<file path="config.mk">
export PLATFORM = asap7
export DESIGN_NAME = muldiv_unit
export DESIGN_NICKNAME = d
export VERILOG_FILES = /design/src/rtl/muldiv_unit.sv
export SDC_FILE = /design/constraint.sdc
export NUM_CORES = 1
export LEC_CHECK = 0
export BUFFER_PORTS_ARGS = -buffer_cell BUFx4_ASAP7_75t_R
export CORE_MARGIN = 0.75
export CORE_UTILIZATION = 46
export CORNER = WC
export DETAILED_ROUTE_END_ITERATION = 10
export GPL_ROUTABILITY_DRIVEN = 0
export PLACE_DENSITY = 0.72
export SLEW_MARGIN = 10
export SYNTH_ARGS = -nofsm -noshare
export SYNTH_HDL_FRONTEND = slang
export SYNTH_SLANG_ARGS = --single-unit
</file>
<file path="constraint.sdc">
# times in ps, capacitances in fF
create_clock -name clk -period 1080 [get_ports clk]
set_input_delay 216 -clock clk [delete_from_list [all_inputs] [get_ports clk]]
set_output_delay 216 -clock clk [all_outputs]
set_load 10 [all_outputs]
</file>
<file path="src/rtl/muldiv_unit.sv">
// muldiv_unit: iterative multiply/divide unit with architectural HI/LO.
// Radix-2 shift-add multiply and restoring divide on operand magnitudes,
// followed by one sign-fix cycle that commits HI/LO. MTHI/MTLO write in
// a single edge. A stall request holds the pipeline while work is in flight.
module muldiv_unit #(
    parameter int WIDTH = 32,
    parameter int CNT_W = $clog2(WIDTH) + 1
) (
    input  logic             clk,
    input  logic             rst,
    input  logic             start,
    input  logic [2:0]       op,
    input  logic [WIDTH-1:0] a,
    input  logic [WIDTH-1:0] b,
    input  logic             flush,
    input  logic             rd_req,
    output logic             busy,
    output logic             stall,
    output logic             done,
    output logic [WIDTH-1:0] hi,
    output logic [WIDTH-1:0] lo
);

    typedef enum logic [1:0] {
        IDLE = 2'd0,
        ITER = 2'd1,
        FIX  = 2'd2
    } state_t;

    localparam logic [2:0] OP_MTHI = 3'b100;
    localparam logic [2:0] OP_MTLO = 3'b101;

    state_t             state;
    state_t             state_next;
    logic [CNT_W-1:0]   cnt;
    // Multiply: {partial product, remaining multiplier bits}.
    // Divide: low half shifts dividend bits out and quotient bits in.
    logic [2*WIDTH-1:0] acc;
    logic [WIDTH-1:0]   rem;       // partial remainder between iterations
    logic [WIDTH-1:0]   opnd;      // |multiplicand| or |divisor|
    logic [WIDTH-1:0]   a_raw;     // original dividend for divide-by-zero
    logic               is_div;
    logic               neg_res;   // product / quotient needs negation
    logic               neg_rem;   // remainder takes dividend's sign
    logic               div_zero;

    // Issue decode and operand magnitudes
    logic               accept;
    logic               is_signed_op;
    logic [WIDTH-1:0]   a_abs;
    logic [WIDTH-1:0]   b_abs;

    // One iteration of each algorithm
    logic [WIDTH:0]     mul_sum;
    logic [WIDTH:0]     div_shift;  // WIDTH+1-bit trial partial remainder
    logic [WIDTH-1:0]   div_diff;
    logic               div_ge;

    // Sign-corrected results for the FIX commit
    logic [2*WIDTH-1:0] prod_fix;
    logic [WIDTH-1:0]   quo_fix;
    logic [WIDTH-1:0]   rem_fix;
    logic [WIDTH-1:0]   fix_hi;
    logic [WIDTH-1:0]   fix_lo;

    assign accept       = (state == IDLE) && start && !flush;
    assign is_signed_op = ~op[0];
    // Negating -2^(WIDTH-1) leaves the same bit pattern, read as unsigned 2^(WIDTH-1).
    assign a_abs        = (is_signed_op && a[WIDTH-1]) ? -a : a;
    assign b_abs        = (is_signed_op && b[WIDTH-1]) ? -b : b;

    assign mul_sum   = {1'b0, acc[2*WIDTH-1:WIDTH]} + (acc[0] ? {1'b0, opnd} : '0);
    assign div_shift = {rem, acc[WIDTH-1]};
    assign div_ge    = (div_shift >= {1'b0, opnd});
    assign div_diff  = div_shift[WIDTH-1:0] - opnd;

    assign prod_fix = neg_res ? -acc : acc;
    assign quo_fix  = neg_res ? -acc[WIDTH-1:0] : acc[WIDTH-1:0];
    assign rem_fix  = neg_rem ? -rem : rem;

    assign stall = busy & (rd_req | start);

    // Result selection for the commit edge, including divide-by-zero override
    always_comb begin
        // NOTE: every output of a combinational block gets a default first so no latch is inferred.
        fix_hi = prod_fix[2*WIDTH-1:WIDTH];
        fix_lo = prod_fix[WIDTH-1:0];
        if (is_div) begin
            if (div_zero) begin
                fix_hi = a_raw;
                fix_lo = '1;
            end else begin
                fix_hi = rem_fix;
                fix_lo = quo_fix;
            end
        end
    end

    // Next-state logic: WIDTH iterations, one fix cycle, flush returns to IDLE
    always_comb begin
        state_next = state;
        case (state)
            IDLE: if (accept && !op[2]) state_next = ITER;
            ITER: begin
                if (flush)                            state_next = IDLE;
                else if (cnt == CNT_W'(WIDTH - 1))    state_next = FIX;
            end
            FIX:     state_next = IDLE;
            default: state_next = IDLE;
        endcase
    end

    // State register plus registered busy/done flags
    always_ff @(posedge clk or negedge rst) begin
        if (!rst) begin
            state <= IDLE;
            busy  <= 1'b0;
            done  <= 1'b0;
        end else begin
            // NOTE: sequential state uses non-blocking assignment so every flop samples pre-edge values.
            state <= state_next;
            busy  <= (state_next != IDLE);
            done  <= (state == FIX) && !flush;
        end
    end

    // Datapath: operand capture, iteration steps, HI/LO commit and MTHI/MTLO
    always_ff @(posedge clk or negedge rst) begin
        if (!rst) begin
            cnt      <= '0;
            acc      <= '0;
            rem      <= '0;
            opnd     <= '0;
            a_raw    <= '0;
            is_div   <= 1'b0;
            neg_res  <= 1'b0;
            neg_rem  <= 1'b0;
            div_zero <= 1'b0;
            hi       <= '0;
            lo       <= '0;
        end else begin
            case (state)
                IDLE: begin
                    if (accept) begin
                        if (!op[2]) begin
                            cnt      <= '0;
                            rem      <= '0;
                            is_div   <= op[1];
                            acc      <= {{WIDTH{1'b0}}, (op[1] ? a_abs : b_abs)};
                            opnd     <= op[1] ? b_abs : a_abs;
                            a_raw    <= a;
                            neg_res  <= is_signed_op && (a[WIDTH-1] ^ b[WIDTH-1]);
                            neg_rem  <= is_signed_op && a[WIDTH-1];
                            div_zero <= op[1] && (b == '0);
                        end else if (op == OP_MTHI) begin
                            hi <= a;
                        end else if (op == OP_MTLO) begin
                            lo <= a;
                        end
                    end
                end
                ITER: begin
                    if (!flush) begin
                        cnt <= cnt + CNT_W'(1);
                        if (is_div) begin
                            rem              <= div_ge ? div_diff : div_shift[WIDTH-1:0];
                            acc[WIDTH-1:0]   <= {acc[WIDTH-2:0], div_ge};
                        end else begin
                            acc <= {mul_sum, acc[WIDTH-1:1]};
                        end
                    end
                end
                FIX: begin
                    if (!flush) begin
                        hi <= fix_hi;
                        lo <= fix_lo;
                    end
                end
                default: ;
            endcase
        end
    end

endmodule

</file>
; Word-level counts from Yosys, hierarchy flattened
; Index checks and enable logic that the tools add are counted.
[word_totals]
rom_bits = 0
reg_bits = 238
word_cells = 108
mem_count = 0
latchBits = 0
output_inout_bits = 67
ramBits = 0
[classes]
bitwise_logic = 5
add_sub_neg = 8
div_mod_pow = 0
reduce_logical = 21
n_lt_le_gt_ge = 1
shifts = 0
eq_ne = 15
muxes = 43
mul = 0
[ops]
columns = cell, count
row1 = $mux 32, 27
row2 = $mux 64, 4
row3 = $pmux 32 s2, 3
row4 = $neg 32->32, 4
row5 = $pmux 64 s2, 1
row6 = $neg 64->64, 1
row7 = $add 32x32->33, 1
row8 = $ge 33x32->1, 1
row9 = $logic_not 32->1, 1
row10 = $sub 32x32->32, 1
row11 = $mux 6, 3
row12 = $ne 2x2->1 const B, 8
row13 = $reduce_and 5->1, 3
row14 = $pmux 6 s2, 1
row15 = $logic_and 1x1->1, 8
row16 = $add 6x1->6 const B, 1
row17 = $eq 3x3->1 const B, 2
row18 = $eq 6x5->1 const B, 1
row19 = $mux 2, 3
row20 = $reduce_and 6->1, 1
row21 = $reduce_bool 2->1, 3
row22 = $ne 2x1->1 const B, 2
row23 = $pmux 2 s2, 1
row24 = $reduce_and 4->1, 1
row25 = 9 further kinds, 11

; Depth between registers and ports, before layout
; Gate-level depths: netlist (run 1).
[depth]
depth_word = 7
depth_mapped = 18
depth_no_buf = 13

; Worst setup path before layout (run 1)
; Ideal clock, no wire load.
[synth_path]
path_type = register -> register
start = register acc[0]
end = register acc[55]
arrival_time_ps = 881.9
setup_time_ps = 33.3
required_time_ps = 1046.7
slack_ps = 164.8
stages_incl_launch_ff = 19
path_cell_list = DFFASRHQNx1 -> BUFx3 -> BUFx2 -> BUFx2 -> BUFx2 -> BUFx2 -> OR3x1 -> FAx1 -> INVx1 -> OR4x1 -> OA21x2 -> AO21x1 -> AO211x2 -> AO32x1 -> AO21x1 -> OAI21x1 -> XOR2x2 -> AO32x1 -> BUFx2
[synth_between]
elab_chain_cells = 5
[synth_lines]
columns = item, line
row1 = start: declaration, 38  ; logic [2*WIDTH-1:0] acc;
row2 = start signal: assignment, 149  ; acc <= {{WIDTH{1'b0}}, (op[1] ? a_abs : b_abs)};
row3 = start signal: indexed assignment, 167  ; acc[WIDTH-1:0] <= {acc[WIDTH-2:0], div_ge};
row4 = start signal: assignment, 169  ; acc <= {mul_sum, acc[WIDTH-1:1]};
row5 = $mux 32, 72  ; assign mul_sum = {1'b0, acc[2*WIDTH-1:WIDTH]} + (acc[0] ? {1'b0, opnd} : '0);
row6 = $add 32x32->33, 72
row7 = $mux 32, 165  ; if (is_div) begin
row8 = $mux 64, 163  ; if (!flush) begin
row9 = $pmux 64 s2, 142  ; case (state)
; No other way between the ends. The select of a mux whose other input is x is not followed.
; A chain may end at the register's enable or synchronous reset.

; Worst setup path in the final report (run 1)
[layout_path]
start = register opnd[18]
end = register rem[5]
[layout_between]
elab_chain_cells = 5
[layout_lines]
columns = item, line
row1 = start: declaration, 40  ; logic [WIDTH-1:0] opnd;
row2 = start signal: assignment, 150  ; opnd <= op[1] ? b_abs : a_abs;
row3 = $ge 33x32->1, 74  ; assign div_ge = (div_shift >= {1'b0, opnd});
row4 = $mux 32, 166  ; rem <= div_ge ? div_diff : div_shift[WIDTH-1:0];
row5 = $mux 32, 165
row6 = $mux 32, 163
row7 = $pmux 32 s2, 142
row8 = end signal: assignment, 166
row9 = end: declaration, 39  ; logic [WIDTH-1:0] rem;
; No other way between the ends. The select of a mux whose other input is x is not followed.

==> results of run 1 <==
routing by layer:
layer  vias to the layer above  share of wire [%]  wire [um]
M7                           -                  0          0
M1                        9430                  -          -
M3                        2709                 48       4730
M5                           8                3.0        292
M4                         255                 16       1580
M6                           0              0.051          5
M2                       15165                 33       3230
final cells by class:
cell class	instances	share of cell area, %
inverter	215	2.65
multi-input combinational	1974	60.5
timing repair buffer	173	4.82
clock inverter	8	0.297
tap	248	2.02
tie	238	2.91
sequential	238	25.2
clock buffer	22	1.62
synthesized netlist by cell type (all sizes together), types with 4 or more instances:
cell type / number / area share [%]
AOI22: 7 / 0.30
AND5: 24 / 0.83
AOI21: 42 / 1.5
AOI211: 8 / 0.42
NAND3: 18 / 0.86
NOR2: 156 / 4.1
OA211: 131 / 4.5
AO32: 66 / 2.3
NAND2: 159 / 4.1
OA21: 128 / 3.9
AO221: 29 / 1.3
AO31: 4 / 0.28
OR5: 11 / 0.38
OA22: 31 / 1.3
MAJ: 34 / 1.3
OR2: 70 / 1.8
XNOR2: 234 / 11
AO21: 317 / 8.2
INV: 215 / 2.8
OA31: 13 / 0.84
AO22: 6 / 0.23
AND3: 81 / 2.1
BUF: 274 / 6.1
DFFASRHQN: 238 / 27
XOR2: 37 / 1.8
OR3: 97 / 2.5
OR4: 24 / 0.74
AND4: 52 / 1.6
AND2: 140 / 3.6
OAI22: 11 / 0.48
OAI21: 29 / 1.0
critical path, delay by kind of cell (launching register included):
family / cells / cell delay, ps
DFF: 1 / 155
xor gates and xnor gates: 2 / 132
and+or+nand+nor: 4 / 222
buffers and inverters: 1 / 82
AOI/OAI and AO/OA: 4 / 231
how the worst min path moves through the flow:
stage	to	slack, ps	startpoint	depth (start not counted)
global route	hi[26]$_DFFE_PN0P_	88	hi[26]$_DFFE_PN0P_	1
detailed placement	hi[26]$_DFFE_PN0P_	85	hi[26]$_DFFE_PN0P_	1
finish	hi[21]$_DFFE_PN0P_	85	hi[21]$_DFFE_PN0P_	1
global placement	hi[30]$_DFFE_PN0P_	83	hi[30]$_DFFE_PN0P_	1
CTS	hi[26]$_DFFE_PN0P_	85	hi[26]$_DFFE_PN0P_	1
floorplan	hi[30]$_DFFE_PN0P_	80	hi[30]$_DFFE_PN0P_	1
flip-flops by register name, summed over array words and instances, names as in the netlist:
register	flops
neg_res	1
opnd	32
cnt	6
a_raw	32
lo	32
state	2
hi	32
is_div	1
neg_rem	1
div_zero	1
done	1
busy	1
rem	32
acc	64
cells by family (layout without fill, tap and decap cells):
logic type,count (synthesis),after routing,synth area share (%)
other,1,238,0.0130
adders and majority gates,36,36,1.45
and+or+nand+nor,835,835,22.8
xor gates and xnor gates,271,271,12.9
DFF,238,238,26.8
AOI/OAI and AO/OA,832,832,27.1
buffers and inverters,489,418,8.88
metrics by stage:
| step | utilization (%) | hold WS [ps] |
|---|---|---|
| after floorplan | - | 79.5 |
| after global placement | 48.7 | 83.5 |
| after detailed placement | 48.7 | 84.8 |
| after CTS | 49.6 | 84.5 |
| after global routing | 49.6 | 88.3 |
| final | 49.6 | 84.7 |
where the power goes:
part	total (mW)	internal [mW]	switching [mW]	leakage, nW
Clock	0.176	0.0919	0.0835	139
Sequential	0.318	0.234	0.0834	540
Combinational	0.569	0.275	0.291	3220
==> summary.md, run 1 <==
| Metric | Value |
|---|---|
| Worst Setup End Kind | register |
| Ys Warns | 1 |
| Max Clock Skew | 16.0 ps |
| Worst EP required | 1190 ps |
| Grt total ovfl | 0 |
| Final Cycle Share | 81.2% |
| Ys flop type | DFFASRHQNx1 |
| CP Launch Type | register |
| TritonCTS Buffers | 17 |
| Clock latency at the later pin of the worst-skew pair | 130 ps |
| Grt M3 use | 27.8% |
| Routed vias | 27.6k |
| # rows | 99 |
| Post-Place Cell Area | 351 um^2 |
| Max_slew headroom | 14.3% |
| Power per cell area | 2970 nW/um^2 |
| RSZ-0062 raised after global routing | false |
| CP Launch Point | opnd[18]$_DFFE_PN0P_ |
| Final setup viols | 0 |
| Remaining DRCs | 0 |
| Clock buffer depth | 3 |
| Leakage Power | 3900 nW |
| Mapped Area | 337 um^2 |
| Area Overhead vs Synth | 6.32% |
| Max Slew Vio Count | 0 |
| Setup TNS | 0 ps |
| Commonest non-fill, non-tap cell in the layout | AO21x1 |
| Initial Util | 46.7% |
| Clk pin slew, worst setup/hold paths | 24 ps |
| Reg2Reg Depth | 11 |
| Worst Path Class, Setup | reg -> reg |
| RR Startpoint | opnd[18]$_DFFE_PN0P_ |
| Cells along the critical path | XNOR2x2 > AND4x1 > AND3x1 > AND3x1 > AO221x1 > AO221x1 > AO31x2 > BUFx6f > AND3x1 > XNOR2x2 > AO32x1 |
| Post-synth cell types | 49 |
| WL/cell | 3.16 um |
| Placed cells | 3086 |
| Final Net Count | 2931 |
| Iter 0 DRT Violations | 814 |
| Crit-path max cell delay | 155 ps |
| Root Driver | BUFx8 |
| Crit path max fanout | 38 |
| Worst reg-to-reg setup slack | 203 ps |
| Slowest cell on crit path | DFFASRHQNx1 |
| CTS tree | done |
| DP HPWL | 7580 um |
| Most frequent cells in the layout | AO21x1, DFFASRHQNx1, TIEHIx1 |
| Fraction of registers with async set/reset | 100% |
| M2 GRT Util | 32.9% |
| Most Frequent Cell on Critical Path | AND3x1 |
| GR Util All Layers | 13.8% |
| Slew @ Worst Pin | 274 ps |
| GR peak layer | M2 |
| Sink Count | 238 |
| TritonRoute pass-1 iters | 6 |
| Total routed wirelength | 9840 um |
| Final worst path period need | 877 ps |
| First-pass GRT wire length | 14200 um |
| CORE AREA | 722 um^2 |
| Detail Route Antenna Nets | 0 |
| Sequential share of the synthesized area | 26.8% |
| Vias in the first global route | 23.5k |
| CTS resizes | 0 |
| FF+latch count, synth | 238 |
| FMAX | 1.14 GHz |
| Cells after Synth | 2702 |
| Multi-input gate area | 217 um^2 |
| Largest net degree at the start of global routing | 73 |
| Place WS | 210 ps |
| Die H | 28.6 um |
| Share of cells above drive strength 1 | 36.1% |
| Post-CTS Setup Bufs | 0 |
| Final hold viol count | 0 |
| Die Wd | 28.6 um |
| CP endpoint | rem[5]$_DFFE_PN0P_ |
| M4 track demand over resource | 4.25% |
| Total Power | 1.06 mW |
| ANT cells | 0 |
| Die area | 816 um^2 |
| Boundary Pins | 139 |
| H-tree levels | 1 |
| Outcome | completed |
| Avg Cell Area, Syn | 0.125 um^2 |
| Cts-stage hold buffer count | 0 |
| FILL cells | 3632 |
| Final cell count without fillers | 3116 |
| Reg-to-reg critical path endpoint | rem[5]$_DFFE_PN0P_ |
| FF+latch area | 90.2 um^2 |
| HP Class | reg -> reg |
| Critical Path AT | 987 ps |
| Port Buffer Count | 138 |
| Vias per cell | 8.85 |
| Max cap viols | 0 |
| Post-route design area | 358 um^2 |
| Peak VDD IR | 1.84 mV |
| Final WS setup | 203 ps |
(Power assumes the default switching activity.)
==> run 2: changes to the inputs <==
- ABC_AREA: unset -> 1
- PLACE_DENSITY: 0.72 -> 0.74
- clock period: 1080 -> 710 ps (I/O delays scaled with it)
==> run 2 against run 1 <==
Power rose by 92%. Synthesized area rose by 6.5%. Maximum frequency rose by 32%. Sequential power rose by 50%. Critical endpoint is now acc[56]$_DFFE_PN0P_.
==> summary.md, run 2 <==
| Metric | Value |
|---|---|
| Sequential share of the synthesized area | 25.2% (-1.6 points) |
| Boundary Pins | 139 (unchanged) |
| Post-synth cell types | 51 (+4.1%) |
| TritonCTS Buffers | 16 (-1) |
| Cells along the critical path | INVx4 > BUFx2 > AND3x1 > NOR2x2 > NAND2x1 > NOR2x1 > AND2x2 > AND3x1 > AND2x2 > OAI21x1 > NAND2x1 > OAI21x1 |
| Int Power | 1.03 mW (+71%) |
| FF+latch count, synth | 238 (unchanged) |
| Mapped Area | 359 um^2 (+6.5%) |
| Grt total ovfl | 0 (unchanged) |
| FMAX | 1.51 GHz (+32%) |
| Commonest non-fill, non-tap cell in the layout | INVx1 |
| Clk pin slew, worst setup/hold paths | 24 ps (about the same) |
| Crit path max fanout | 29 (-24%) |
| Final Net Count | 3432 (+17%) |
| Die H | 29.4 um (+3.0%) |
| Vias in the first global route | 25.0k (+6.4%) |
| Initial Util | 46.3% (-0.40 points) |
| Share of cells above drive strength 1 | 23.8% (-12 points) |
| Detail Route Antenna Nets | 0 (unchanged) |
| Setup TNS | 0 ps (unchanged) |
| DP HPWL | 9250 um (+22%) |
| First-pass GRT wire length | 15900 um (+13%) |
| Post-route design area | 390 um^2 (+8.9%) |
| Largest net degree at the start of global routing | 79 (+8.2%) |
| Slew @ Worst Pin | 279 ps (+5.11 ps) |
| FF+latch area | 90.2 um^2 (unchanged) |
| CTS tree | done |
| Clock latency at the later pin of the worst-skew pair | 129 ps (about the same) |
| Max cap viols | 0 (unchanged) |
| CP Launch Type | register |
| Cts-stage hold buffer count | 0 (unchanged) |
| Area Overhead vs Synth | 8.79% |
| Routed vias | 29.8k (+8.0%) |
| Multi-input gate area | 235 um^2 (+8.4%) |
| Flop pwr share | 23.4% (-6.5 points) |
| Switching Power | 1.00 mW (+120%) |
| CP Launch Point | acc[0]$_DFFE_PN0P_ |
| Max Clock Skew | 15.0 ps (-0.997 ps) |
| Worst Setup End Kind | register |
| Die Wd | 29.4 um (+3.0%) |
| Sink Count | 238 (unchanged) |
| Reg2Reg Depth | 12 (+1) |
| # rows | 103 (+4.0%) |
| Max reg flops | 64 (unchanged) |
| Peak VDD IR | 2.37 mV (+29%) |
| Clock buffer depth | 3 (unchanged) |
| Cells after Synth | 3039 (+12%) |
| Final hold viol count | 0 (unchanged) |
| Port Buffer Count | 138 (unchanged) |
| Gate power share | 64.1% (+10 points) |
| Top cells by count, synth | INVx1, NOR2x1, AO21x1, NAND2x1, DFFASRHQNx1 |
| Worst reg-to-reg setup slack | 47 ps (-156 ps) |
| Avg Cell Area, Syn | 0.118 um^2 (-5.3%) |
| Switch share | 49.3% (+6.2 points) |
| Slowest cell on crit path | DFFASRHQNx1 |
| Reg-to-reg critical path endpoint | acc[56]$_DFFE_PN0P_ |
| Power per cell area | 5220 nW/um^2 (+76%) |
| RR Startpoint | acc[0]$_DFFE_PN0P_ |
| Ys Warns | 1 (unchanged) |
| Fraction of registers with async set/reset | 100% (unchanged) |
| Critical Path AT | 757 ps (-230 ps) |
| Vias per cell | 8.22 (-7.1%) |
| Iter 0 DRT Violations | 735 (-9.7%) |
| Final Cycle Share | 93.4% (+12 points) |
| CTS resizes | 0 (unchanged) |
| Top cells by area, synth | DFFASRHQNx1, NOR2x1, AOI21x1, OAI21x1, AO21x1 |
| Remaining DRCs | 0 (unchanged) |
| ANT cells | 0 (unchanged) |
| Top-area cell type share of the netlist area | 25.2% (-1.6 points) |
| Ys flop type | DFFASRHQNx1 |
| Post-CTS Setup Bufs | 0 (unchanged) |
| Biggest register | acc |
| Final worst path period need | 663 ps (-214 ps) |
| Outcome | completed |
| Leakage Power | 4100 nW (+5.2%) |
| Max Slew Vio Count | 0 (unchanged) |
| Total routed wirelength | 11300 um (+15%) |
| Worst EP required | 804 ps (-386 ps) |
| Post-Place Cell Area | 384 um^2 (+9.3%) |
| Post-synth top area cell | DFFASRHQNx1 |
| Total Power | 2.04 mW (+92%) |
| Crit-path max cell delay | 130 ps (-25 ps) |
| Most frequent cells in the layout | INVx1, NOR2x1, AO21x1 |
| Clock power frac | 12.5% (-4.0 points) |
| H-tree levels | 1 (unchanged) |
| FILL cells | 4147 (+14%) |
| WL/cell | 3.12 um (-1.3%) |
| Final setup viols | 0 (unchanged) |
| TritonRoute pass-1 iters | 6 (unchanged) |
| GR Util All Layers | 15.4% (+1.6 points) |
| Top-count cell post-synth | INVx1 |
| Root Driver | BUFx8 |
| Die area | 865 um^2 (+6.1%) |
| Worst Path Class, Setup | reg -> reg |
| CORE AREA | 775 um^2 (+7.4%) |
| Max_slew headroom | 12.7% (-1.6 points) |
| HP Class | in -> async |
| RSZ-0062 raised after global routing | false |
## run 2: cell types whose count changed after synthesis, moves of 59 or more
cell	before	now
OA211x2	131	2
AOI21x1	42	221
XNOR2x2	229	32
INVx1	215	442
NAND2x1	159	259
BUFx2	254	119
AO32x1	66	7
NOR2x1	156	328
XOR2x2	37	121
OAI21x1	29	212
## run 2: cell families after synthesis
logic type      Yosys count  synth area share (%)
fa+ha+maj                 9                 0.370
compound gates         1010                  31.1
buf+inv                 606                  9.32
simple gates           1010                  26.6
xor+xnor                165                  7.43
flops                   238                  25.2
other cells               1                0.0122
## run 2: power groups by stage
stage / registers (mW) / logic [mW] / clock network (mW)
after floorplan: 0.452 / 1.08 / 0
after global placement: 0.478 / 1.28 / 0
after detailed placement: 0.479 / 1.29 / 0
after CTS: 0.473 / 1.29 / 0.252
after global routing: 0.480 / 1.34 / 0.262
final: 0.476 / 1.31 / 0.254
## run 2: worst max-delay path, delay by kind of cell, from the launching register on
family | cells | cell delay (ps)
AO/OA/AOI/OAI | 2 | 45
buffers and inverters | 2 | 140
flip-flops | 1 | 130
AND/OR/NAND/NOR | 8 | 303
## run 2: layout make-up
cell class / count / area share (%)
tap: 258 / 1.93
multi-input combinational: 2194 / 60.2
timing repair buffer: 218 / 5.30
clock buffer: 21 / 1.42
inverter: 452 / 5.15
sequential: 238 / 23.1
clock inverter: 5 / 0.191
tie: 238 / 2.67
## run 2: layer usage
metal / vias up / track usage, % / routed length [um]
M5: 24 / 2.30 / 258
M1: 10369 / - / -
M3: 2913 / 29.8 / 5240
M4: 242 / 7.28 / 2160
M7: - / 0 / 1
M6: 2 / 0.457 / 51
M2: 16235 / 35.7 / 3580
## run 2: through the flow
step / setup WS [ps] / hold slack [ps] / cells / utilization, %
after global placement: 72.8 / 83.5 / 3598 / 49.5
after floorplan: 115 / 80.2 / 3276 / -
after global routing: 33.3 / 12.9 / 3624 / 50.3
after detailed placement: 64.5 / 83.8 / 3598 / 49.5
final: 46.9 / 13.9 / 3624 / 50.3
after CTS: 58.2 / 20.1 / 3624 / 50.3
## run 2: worst max path at each step
stage | end | slack [ps] | depth (start not counted)
after floorplan | acc[55]$_DFFE_PN0P_ | 115 | 15
after global placement | acc[56]$_DFFE_PN0P_ | 73 | 12
after detailed placement | acc[56]$_DFFE_PN0P_ | 64 | 12
after CTS | rem[11]$_DFFE_PN0P_ | 58 | 11
after global routing | acc[56]$_DFFE_PN0P_ | 33 | 12
final | acc[56]$_DFFE_PN0P_ | 47 | 12
